### src/rtl/pipeline_hazard_ctrl.sv
// Control-path sequencer for a 5-stage MIPS pipeline: carries decoded control through
// ID/EX, EX/MEM and MEM/WB and resolves freezes, taken branches, load-use stalls and jumps.
module pipeline_hazard_ctrl #(
   parameter int AW     = 5,
   parameter bit FWD_EN = 1'b1
) (
   input  logic          clk,
   input  logic          rst,
   input  logic [9:0]    id_ctrl,
   input  logic [AW-1:0] id_rs,
   input  logic [AW-1:0] id_rt,
   input  logic [AW-1:0] id_rd,
   input  logic          ex_branch_taken,
   input  logic          dmem_ready,
   output logic          pc_write,
   output logic          ifid_write,
   output logic          ifid_flush,
   output logic [1:0]    pc_src,
   output logic [4:0]    ex_ctrl,
   output logic [AW-1:0] ex_rs,
   output logic [AW-1:0] ex_rt,
   output logic [1:0]    mem_ctrl,
   output logic [1:0]    wb_ctrl,
   output logic [AW-1:0] wb_dst,
   output logic [1:0]    forward_a,
   output logic [1:0]    forward_b
);

   localparam int C_REGDST   = 9;
   localparam int C_ALUSRC   = 8;
   localparam int C_MEMTOREG = 7;
   localparam int C_REGWRITE = 6;
   localparam int C_MEMREAD  = 5;
   localparam int C_MEMWRITE = 4;
   localparam int C_BRANCH   = 3;
   localparam int C_JUMP     = 2;

   localparam logic [1:0] PC_SEQ    = 2'b00;
   localparam logic [1:0] PC_BRANCH = 2'b01;
   localparam logic [1:0] PC_JUMP   = 2'b10;

   localparam logic [1:0] FWD_NONE  = 2'b00;
   localparam logic [1:0] FWD_WB    = 2'b01;
   localparam logic [1:0] FWD_MEM   = 2'b10;

   typedef struct packed {
      logic          vld;
      logic          regdst;
      logic          alusrc;
      logic          memtoreg;
      logic          regwrite;
      logic          memread;
      logic          memwrite;
      logic          branch;
      logic [1:0]    aluop;
      logic [AW-1:0] rs;
      logic [AW-1:0] rt;
      logic [AW-1:0] dst;
   } ex_t;

   typedef struct packed {
      logic          vld;
      logic          memtoreg;
      logic          regwrite;
      logic          memread;
      logic          memwrite;
      logic [AW-1:0] dst;
   } mem_t;

   typedef struct packed {
      logic          vld;
      logic          memtoreg;
      logic          regwrite;
      logic [AW-1:0] dst;
   } wb_t;

   typedef enum logic [2:0] {
      ACT_NORMAL,
      ACT_JUMP,
      ACT_STALL,
      ACT_BRANCH,
      ACT_FREEZE,
      ACT_RESET
   } act_t;

   ex_t  ex_p0;
   mem_t mem_p1;
   wb_t  wb_p2;

   ex_t  id_word;
   logic id_uses_rt;
   logic freeze;
   logic load_use;
   logic raw_stall;
   logic stall;
   act_t act;

   // A nonzero destination that matches a source the ID instruction actually reads.
   function automatic logic dst_hit(input logic [AW-1:0] dst,
                                    input logic [AW-1:0] rs,
                                    input logic [AW-1:0] rt,
                                    input logic          use_rt);
      return (dst != '0) && ((dst == rs) || (use_rt && (dst == rt)));
   endfunction

   function automatic logic [1:0] fwd_sel(input logic [AW-1:0] src,
                                          input mem_t          m,
                                          input wb_t           w);
      logic [1:0] sel;
      sel = FWD_NONE;
      if (m.vld && m.regwrite && (m.dst != '0) && (m.dst == src))
         sel = FWD_MEM;
      else if (w.vld && w.regwrite && (w.dst != '0) && (w.dst == src))
         sel = FWD_WB;
      return sel;
   endfunction

   function automatic mem_t ex_to_mem(input ex_t e);
      mem_t m;
      m.vld      = e.vld;
      m.memtoreg = e.memtoreg;
      m.regwrite = e.regwrite;
      m.memread  = e.memread;
      m.memwrite = e.memwrite;
      m.dst      = e.dst;
      return m;
   endfunction

   function automatic wb_t mem_to_wb(input mem_t m);
      wb_t w;
      w.vld      = m.vld;
      w.memtoreg = m.memtoreg;
      w.regwrite = m.regwrite;
      w.dst      = m.dst;
      return w;
   endfunction

   // ID stage: decode the control word into the EX-bound record
   always_comb begin
      id_word          = '0;
      id_word.vld      = 1'b1;
      id_word.regdst   = id_ctrl[C_REGDST];
      id_word.alusrc   = id_ctrl[C_ALUSRC];
      id_word.memtoreg = id_ctrl[C_MEMTOREG];
      id_word.regwrite = id_ctrl[C_REGWRITE];
      id_word.memread  = id_ctrl[C_MEMREAD];
      id_word.memwrite = id_ctrl[C_MEMWRITE];
      // Jump is resolved in ID, so a stray Branch bit must not re-trigger in EX.
      id_word.branch   = id_ctrl[C_BRANCH] & ~id_ctrl[C_JUMP];
      id_word.aluop    = id_ctrl[1:0];
      id_word.rs       = id_rs;
      id_word.rt       = id_rt;
      if (id_ctrl[C_REGWRITE])
         id_word.dst = id_ctrl[C_REGDST] ? id_rd : id_rt;
      id_uses_rt = ~id_ctrl[C_ALUSRC] | id_ctrl[C_MEMWRITE];
   end

   always_comb begin
      freeze    = mem_p1.vld & (mem_p1.memread | mem_p1.memwrite) & ~dmem_ready;
      load_use  = ex_p0.vld & ex_p0.memread & dst_hit(ex_p0.dst, id_rs, id_rt, id_uses_rt);
      raw_stall = 1'b0;
      // Without forwarding every in-flight producer ahead of WB blocks its consumer.
      if (!FWD_EN)
         raw_stall = dst_hit(ex_p0.dst, id_rs, id_rt, id_uses_rt) |
                     dst_hit(mem_p1.dst, id_rs, id_rt, id_uses_rt);
      stall = load_use | raw_stall;
   end

   always_comb begin
      act = ACT_NORMAL;
      if (rst)
         act = ACT_RESET;
      else if (freeze)
         act = ACT_FREEZE;
      else if (ex_branch_taken)
         act = ACT_BRANCH;
      else if (stall)
         act = ACT_STALL;
      else if (id_ctrl[C_JUMP])
         act = ACT_JUMP;
   end

   always_comb begin
      pc_write   = 1'b1;
      ifid_write = 1'b1;
      ifid_flush = 1'b0;
      pc_src     = PC_SEQ;
      case (act)
         ACT_RESET: begin
            pc_write   = 1'b0;
            ifid_write = 1'b0;
            ifid_flush = 1'b1;
         end
         ACT_FREEZE: begin
            pc_write   = 1'b0;
            ifid_write = 1'b0;
         end
         ACT_BRANCH: begin
            pc_src     = PC_BRANCH;
            ifid_flush = 1'b1;
         end
         ACT_STALL: begin
            pc_write   = 1'b0;
            ifid_write = 1'b0;
         end
         ACT_JUMP: begin
            pc_src     = PC_JUMP;
            ifid_flush = 1'b1;
         end
         default: ;
      endcase
   end

   // ID/EX, EX/MEM, MEM/WB control registers
   always_ff @(posedge clk) begin
      if (rst) begin
         ex_p0  <= '0;
         mem_p1 <= '0;
         wb_p2  <= '0;
      end else begin
         case (act)
            // EX and MEM hold; WB empties so the held instruction cannot write twice.
            ACT_FREEZE: wb_p2 <= '0;
            ACT_BRANCH, ACT_STALL: begin
               ex_p0  <= '0;
               mem_p1 <= ex_to_mem(ex_p0);
               wb_p2  <= mem_to_wb(mem_p1);
            end
            default: begin
               ex_p0  <= id_word;
               mem_p1 <= ex_to_mem(ex_p0);
               wb_p2  <= mem_to_wb(mem_p1);
            end
         endcase
      end
   end

   // EX forwarding selects from registered downstream state
   generate
      if (FWD_EN) begin : g_fwd
         assign forward_a = fwd_sel(ex_p0.rs, mem_p1, wb_p2);
         assign forward_b = fwd_sel(ex_p0.rt, mem_p1, wb_p2);
      end else begin : g_nofwd
         assign forward_a = FWD_NONE;
         assign forward_b = FWD_NONE;
      end
   endgenerate

   assign ex_ctrl  = {ex_p0.regdst, ex_p0.alusrc, ex_p0.branch, ex_p0.aluop};
   assign ex_rs    = ex_p0.rs;
   assign ex_rt    = ex_p0.rt;
   assign mem_ctrl = {mem_p1.memread, mem_p1.memwrite};
   assign wb_ctrl  = {wb_p2.memtoreg, wb_p2.regwrite};
   assign wb_dst   = wb_p2.dst;

endmodule

### config.mk
export PLATFORM = asap7
export DESIGN_NAME = pipeline_hazard_ctrl
export DESIGN_NICKNAME = d
export VERILOG_FILES = /design/src/rtl/pipeline_hazard_ctrl.sv
export SDC_FILE = /design/constraint.sdc
export NUM_CORES = 1
export LEC_CHECK = 0
export ABC_AREA = 1
export BUFFER_PORTS_ARGS = -buffer_cell BUFx2_ASAP7_75t_R
export CAP_MARGIN = 20
export CORE_ASPECT_RATIO = 2
export CORE_MARGIN = 1
export CORE_UTILIZATION = 55
export CORNER = BC
export DETAILED_ROUTE_END_ITERATION = 12
export GPL_TIMING_DRIVEN = 0
export PLACE_DENSITY = 0.82
export SYNTH_ARGS = -nofsm -noshare
export SYNTH_HDL_FRONTEND = slang
export SYNTH_SLANG_ARGS = --single-unit
### constraint.sdc
# times in ps, capacitances in fF
create_clock -name clk -period 270 [get_ports clk]
set_input_delay 13.5 -clock clk [delete_from_list [all_inputs] [get_ports clk]]
set_output_delay 13.5 -clock clk [all_outputs]
set_load 2 [all_outputs]
==> metrics.csv, run 1 <==
metric;value;unit
outcome;finished clean;
area.sequential;12.54;um2
nets;427;
vias;2509;
post_drt_wl_per_cell;1.424;um
synthesis.area;35.09;um2
cts_sinks;43;
p_int;455.2;uW
overflow;0;
p_leak;0.02913;uW
grt_usage;8.844;%
hp-class;input pin to register;
ctsResizeCount;0;
drive_gt1_share;49.62;%
tns;0;ps
crit_type;register to output pin;
io_buffers;60;
tightestPinTransition;56.84;ps
ir_drop;11150;uV
synth_warnings;1;
synth_area_leaders;DFFHQNx1, OAI21x1, XNOR2x2;
synth_area_per_cell;0.1249;um2
rows;41;
routed_wl;685;um
finalCriticalPeriod;240.4;ps
skew;2.285;ps
fmax;4160;MHz
htree_levels;2;
viasPerCell;5.216;
dpl.hpwl;547.1;um
grt_pass1_wl;1.145;mm
setup_viol;0;
maxCapViolCount;0;
cts_root_buf;BUFx4;
worstPathMaxFanout;5;
hold_violations;0;
p_per_area;12840;mW/mm2
critPathLaunchType;register;
slew_headroom;82.24;%
top_level_ports;62;
grt_max_degree;16;
drt_first_iter_violations;30;
antenna_cells;0;
grt_pass1_vias;2733;
cts.clk_slew.worst_paths;20;ps
ant_nets;0;
die_h;13.30;um
ys_seq_area_share;35.73;%
multi_input_area;17.74;um2
gp_congestion;0.5361;
cp.arrival;227;ps
rsz0062_at_grt;no;
syn2layout_area_growth;33.94;%
post-route-period-util;89.03;%
ys_ff_latch;43;
cts_tree;done;
p_comb_share;18.1;%
core-area;62.17;um2
fillCellCount;326;
synth_fp_nets;310;
ys_types;30;
switching_share;24.61;%
syn_inst;281;
post-route-util;75.61;%
cts_buffer_depth;2;
slew_violations;0;
clk_latency;43;ps
drtPass1Iterations;2;
yosys.area.top_type_share;35.73;%
cts_inserted_buffers;5;
initial_core_util;56.45;%
seqPwrFrac;42.6;%
die_w;7.648;um
critPathRequiredTime;257;ps
cp-end-kind;output pin;
remaining_drc_errors;0;
clock_power_share;39.3;%
p_sw;148.6;uW
die_area;101.7;um2
yosysTopAreaCell;DFFHQNx1;
-- area by class of cell --
| type | instances | share of cell area (%) |
|---|---|---|
| multi-input combinational | 153 | 37.75 |
| sequential | 43 | 26.67 |
| timing repair buffer | 110 | 17.06 |
| buffer | 31 | 5.211 |
| tap | 82 | 5.087 |
| inverter | 54 | 5.025 |
| clock buffer | 7 | 2.947 |
| clock inverter | 1 | 0.2481 |
-- power groups by stage --
stage,Sequential [uW],Clock [uW],Combinational (uW)
3_3_place_gp,266,0,93.2
3_5_place_dp,267,0,94.0
6_report,257,237,109
4_1_cts,257,238,110
5_1_grt,258,244,114
2_1_floorplan,265,0,69.9
-- what timing repair did --
item	in CTS	in global routing
hold endpoints to repair	24	0
setup buffers	0	0
hold buffers	50	0
-- routing by layer --
layer / vias to the layer above / track usage, % / wire length (um)
M4: 38 / 2.928 / 41
M6: 0 / 0 / 0
M5: 0 / 3.707 / 37
M3: 94 / 22.07 / 411
M7: - / 0 / 0
M1: 1081 / - / -
M2: 1296 / 13.45 / 195
-- cells by family (layout without fill, tap and decap cells) --
kind of cell / count (synthesis) / after routing / synth area share [%]
AOI/OAI and AO/OA: 52 / 52 / 17.91
xor gates and xnor gates: 29 / 29 / 13.29
buffers and inverters: 85 / 203 / 13.71
DFF: 43 / 43 / 35.73
and+or+nand+nor: 72 / 72 / 19.36
-- cell usage after synthesis --
| library cell | number |
|---|---|
| INVx1 | 54 |
| DFFHQNx1 | 43 |
| BUFx2 | 30 |
| OAI21x1 | 30 |
| NAND2x1 | 25 |
| XNOR2x2 | 20 |
| NOR2x1 | 18 |
| XOR2x2 | 8 |
| OAI22x1 | 6 |
| OR2x2 | 6 |
| AND2x2 | 5 |
| OA211x2 | 5 |
| AND3x1 | 4 |
| AOI21x1 | 4 |
| AO22x1 | 3 |
| AND4x1 | 2 |
| AND5x1 | 2 |
| NAND3x1 | 2 |
| OA21x2 | 2 |
| OR3x1 | 2 |
| AO21x1 | 1 |
| AOI211x1 | 1 |
| BUFx12f | 1 |
| NAND2x2 | 1 |
| NOR2x2 | 1 |
| NOR3x1 | 1 |
| OR2x4 | 1 |
| OR4x1 | 1 |
| OR5x1 | 1 |
| XNOR2x1 | 1 |
-- worst max-delay path, stage by stage, from the launching register on --
cell and delay [ps]:
DFFHQNx1 54, XNOR2x2 31, NOR2x1 11, NAND3x1 9
NAND2x1 15, NAND2x1 11, NAND2x1 14, NAND2x1 7
AND2x2 15, BUFx2 15
-- registers in the layout, indices dropped and copies added, names as in the netlist --
signal,count
wb_ctrl,2
ex_p0,10
ex_rs,5
wb_dst,5
mem_ctrl,2
mem_p1,8
ex_ctrl,5
ex_rt,5
wb_p2,1
-- final timing paths --
kind | startpoint | end | slack (ps) | cells after the start
setup / recovery | ex_p0[1] | pc_src[0] | 30 | 9
hold / removal | id_ctrl[1] | ex_ctrl[1] | 4 | 5
setup reg to reg | ex_p0[4] | ex_p0[21] | 59 | 8
hold reg to reg | ex_p0[21] | mem_p1[8] | 36 | 1
-- through the flow --
stage	hold WS (ps)	cells	area, um2	total power (uW)	worst slack, ps
5_1_grt	2.321	481	47.01	616.1	20.30
6_report	3.618	481	47.01	603.8	29.62
4_1_cts	2.336	481	47.01	604.9	28.25
3_3_place_gp	27.18	423	41.86	359.5	60.18
3_5_place_dp	27.56	423	41.86	360.5	59.09
2_1_floorplan	14.78	281	35.09	335.1	72.27
-- cell usage in the layout (no fill, tap or decap), types with 6 or more instances in the layout --
cell type  synthesis  layout
XOR2x2             8       8
BUFx2             30     140
OAI22x1            6       6
NAND2x1           25      25
NOR2x1            18      18
XNOR2x2           20      20
OAI21x1           30      30
DFFHQNx1          43      43
INVx1             54      54
OR2x2              6       6
No activity file was read; power rests on OpenSTA's default activity.
==> inputs of run 2 (changes only) <==
--- a/config.mk
+++ b/config.mk
@@ -15,6 +15,7 @@
 export DETAILED_ROUTE_END_ITERATION = 12
 export GPL_TIMING_DRIVEN = 0
 export PLACE_DENSITY = 0.82
+export RECOVER_POWER = 100
 export SYNTH_ARGS = -nofsm -noshare
 export SYNTH_HDL_FRONTEND = slang
 export SYNTH_SLANG_ARGS = --single-unit
==> run 2 against run 1 <==
Via count down 0.24%. Design area is 0.53% lower. Sequential share of layout area increased by 0.14 points. Utilization shrank 0.40 points. Combinational power is essentially flat. Critical endpoint is now ex_p0[21]. Maximum frequency shrank 0.62%. Wire length grew 0.44%. Setup slack lost 1.5 ps. Global-route usage stayed put. First-iteration DRC count unchanged.
==> metrics.csv, run 2 (same netlist as run 1, synthesis figures left out) <==
metric;value;unit;change
largest_reg_flops;10;;unchanged
worstPathCellList;XNOR2x1, NOR2x1, NAND3x1, NAND2x1, AOI21x1, NAND2x1, BUFx2, OAI21x1;;
ant_nets;0;;unchanged
final_cell_mix;BUFx2, INVx1, DFFHQNx1;;
fmax;4135;MHz;-0.62%
cp-end-kind;register;;
mostFrequentLayoutCell;BUFx2;;
routed_wl;688;um;+0.44%
drtPass1Iterations;2;;unchanged
nets;427;;unchanged
p_comb_share;17.9;%;-0.2 points
critPathLaunch;ex_p0[4];;
post-route-period-util;89.58;%;+0.55 points
clock_power_share;39.4;%;about the same
io_buffers;60;;unchanged
ctsResizeCount;0;;unchanged
cts.clk_slew.worst_paths;20;ps;about the same
cts_tree;done;;
drive_gt1_share;49.37;%;-0.25 points
gp_congestion;0.5361;;unchanged
antenna_cells;0;;unchanged
grt_pass1_vias;2733;;unchanged
crit_type;register to register;;
die_w;7.648;um;unchanged
regToRegStartpoint;ex_p0[4];;
critPathMaxStageDelay;55;ps;about the same
cp_slowest_cell;DFFHQNx1;;
tns;0;ps;unchanged
core-area;62.17;um2;unchanged
cts_root_buf;BUFx4;;
die_area;101.7;um2;unchanged
slew_violations;0;;unchanged
htree_levels;2;;unchanged
hold_buffers;50;;unchanged
reg2reg_depth;8;;unchanged
rsz0062_at_grt;no;;
cts_buffer_depth;2;;unchanged
ir_drop;11160;uV;about the same
hold_depth;5;;unchanged
maxCapViolCount;0;;unchanged
cts_inserted_buffers;5;;unchanged
p_leak;0.02874;uW;-1.3%
setup_viol;0;;unchanged
top_level_ports;62;;unchanged
seqPwrFrac;42.7;%;about the same
switching_share;24.58;%;-0.028 points
vias;2503;;-0.24%
remaining_drc_errors;0;;unchanged
slew_headroom;73.14;%;-9.1 points
rows;41;;unchanged
drt_first_iter_violations;30;;unchanged
hp-class;input pin to register;;
die_h;13.30;um;unchanged
critPathLaunchType;register;;
crit_path_frequent_cell;NAND2x1;;
skew;2.255;ps;-0.02949 ps
tightestPinTransition;85.96;ps;+29.12 ps
fillCellCount;328;;+0.61%
clk_latency;43;ps;about the same
syn2layout_area_growth;33.24;%;
p_int;454.1;uW;-0.23%
dpl.hpwl;547.1;um;unchanged
grt_max_degree;16;;unchanged
initial_core_util;56.45;%;unchanged
min_from;id_ctrl[1];;
worst_slack;28.13;ps;-1.490 ps
top_regs;ex_p0 (10), mem_p1 (8);;
grt_pass1_wl;1.145;mm;unchanged
postCtsSetupBuffers;0;;unchanged
cts_sinks;43;;unchanged
cp.arrival;275;ps;+48 ps
hold_violations;0;;unchanged
overflow;0;;unchanged
p_sw;148.0;uW;-0.39%
finalCriticalPeriod;241.9;ps;+1.490 ps
post_drt_wl_per_cell;1.430;um;+0.44%
dp_slack;59.09;ps;unchanged
outcome;finished clean;;
p_per_area;12880;mW/mm2;+0.26%
viasPerCell;5.204;;-0.24%
worstPathMaxFanout;10;;+5
grt_usage;8.844;%;unchanged
critPathRequiredTime;303;ps;+47 ps
top_register;ex_p0;;
[run 2: power groups by stage]
stage          logic [uW]  clock network, uW  registers (uW)
5_1_grt               112                244             258
6_report              108                237             257
2_1_floorplan        69.9                  0             265
3_5_place_dp         94.0                  0             267
4_1_cts               110                238             257
3_3_place_gp         93.2                  0             266
[run 2: per-stage QoR]
step,instances,total power (uW),cell area [um2],util [%],hold slack [ps]
after floorplan,281,335.1,35.09,-,14.78
after global placement,423,359.5,41.86,67.33,27.18
after detailed placement,423,360.5,41.86,67.33,27.56
after CTS,481,604.9,47.01,75.61,2.336
after global routing,481,614.5,46.76,75.21,2.321
final,481,602.1,46.76,75.21,3.606
[run 2: layout make-up]
class	count	area (um2)	area share [%]
Sequential cell	43	12.54	26.82
Clock buffer	7	1.385	2.962
Clock inverter	1	0.1166	0.2495
Timing Repair Buffer	110	8.019	17.15
Buffer	31	2.260	4.833
Tap cell	82	2.391	5.114
Inverter	54	2.362	5.051
Multi-Input combinational cell	153	17.69	37.82
[run 2: per-layer routing]
metal  wire length [um]  vias to the layer above  GRT usage [%]
M2                  199                     1303          13.45
M4                   39                       38          2.928
M1                    -                     1081              -
M5                   38                        0          3.707
M7                    0                        -              0
M6                    0                        0              0
M3                  411                       81          22.07
[run 2: critical path, delay by kind of cell (launching register included)]
kind | cells | cell delay [ps]
AOI/OAI and AO/OA | 2 | 33
xor gates and xnor gates | 1 | 23
buffers and inverters | 1 | 41
DFF | 1 | 55
and+or+nand+nor | 4 | 74
[run 2: final timing paths]
check / endpoint / slack [ps]
worst min register to register: mem_p1[8] / 36
worst max-delay path: ex_p0[21] / 28
worst max register to register: ex_p0[21] / 28
worst min-delay path: ex_ctrl[1] / 4
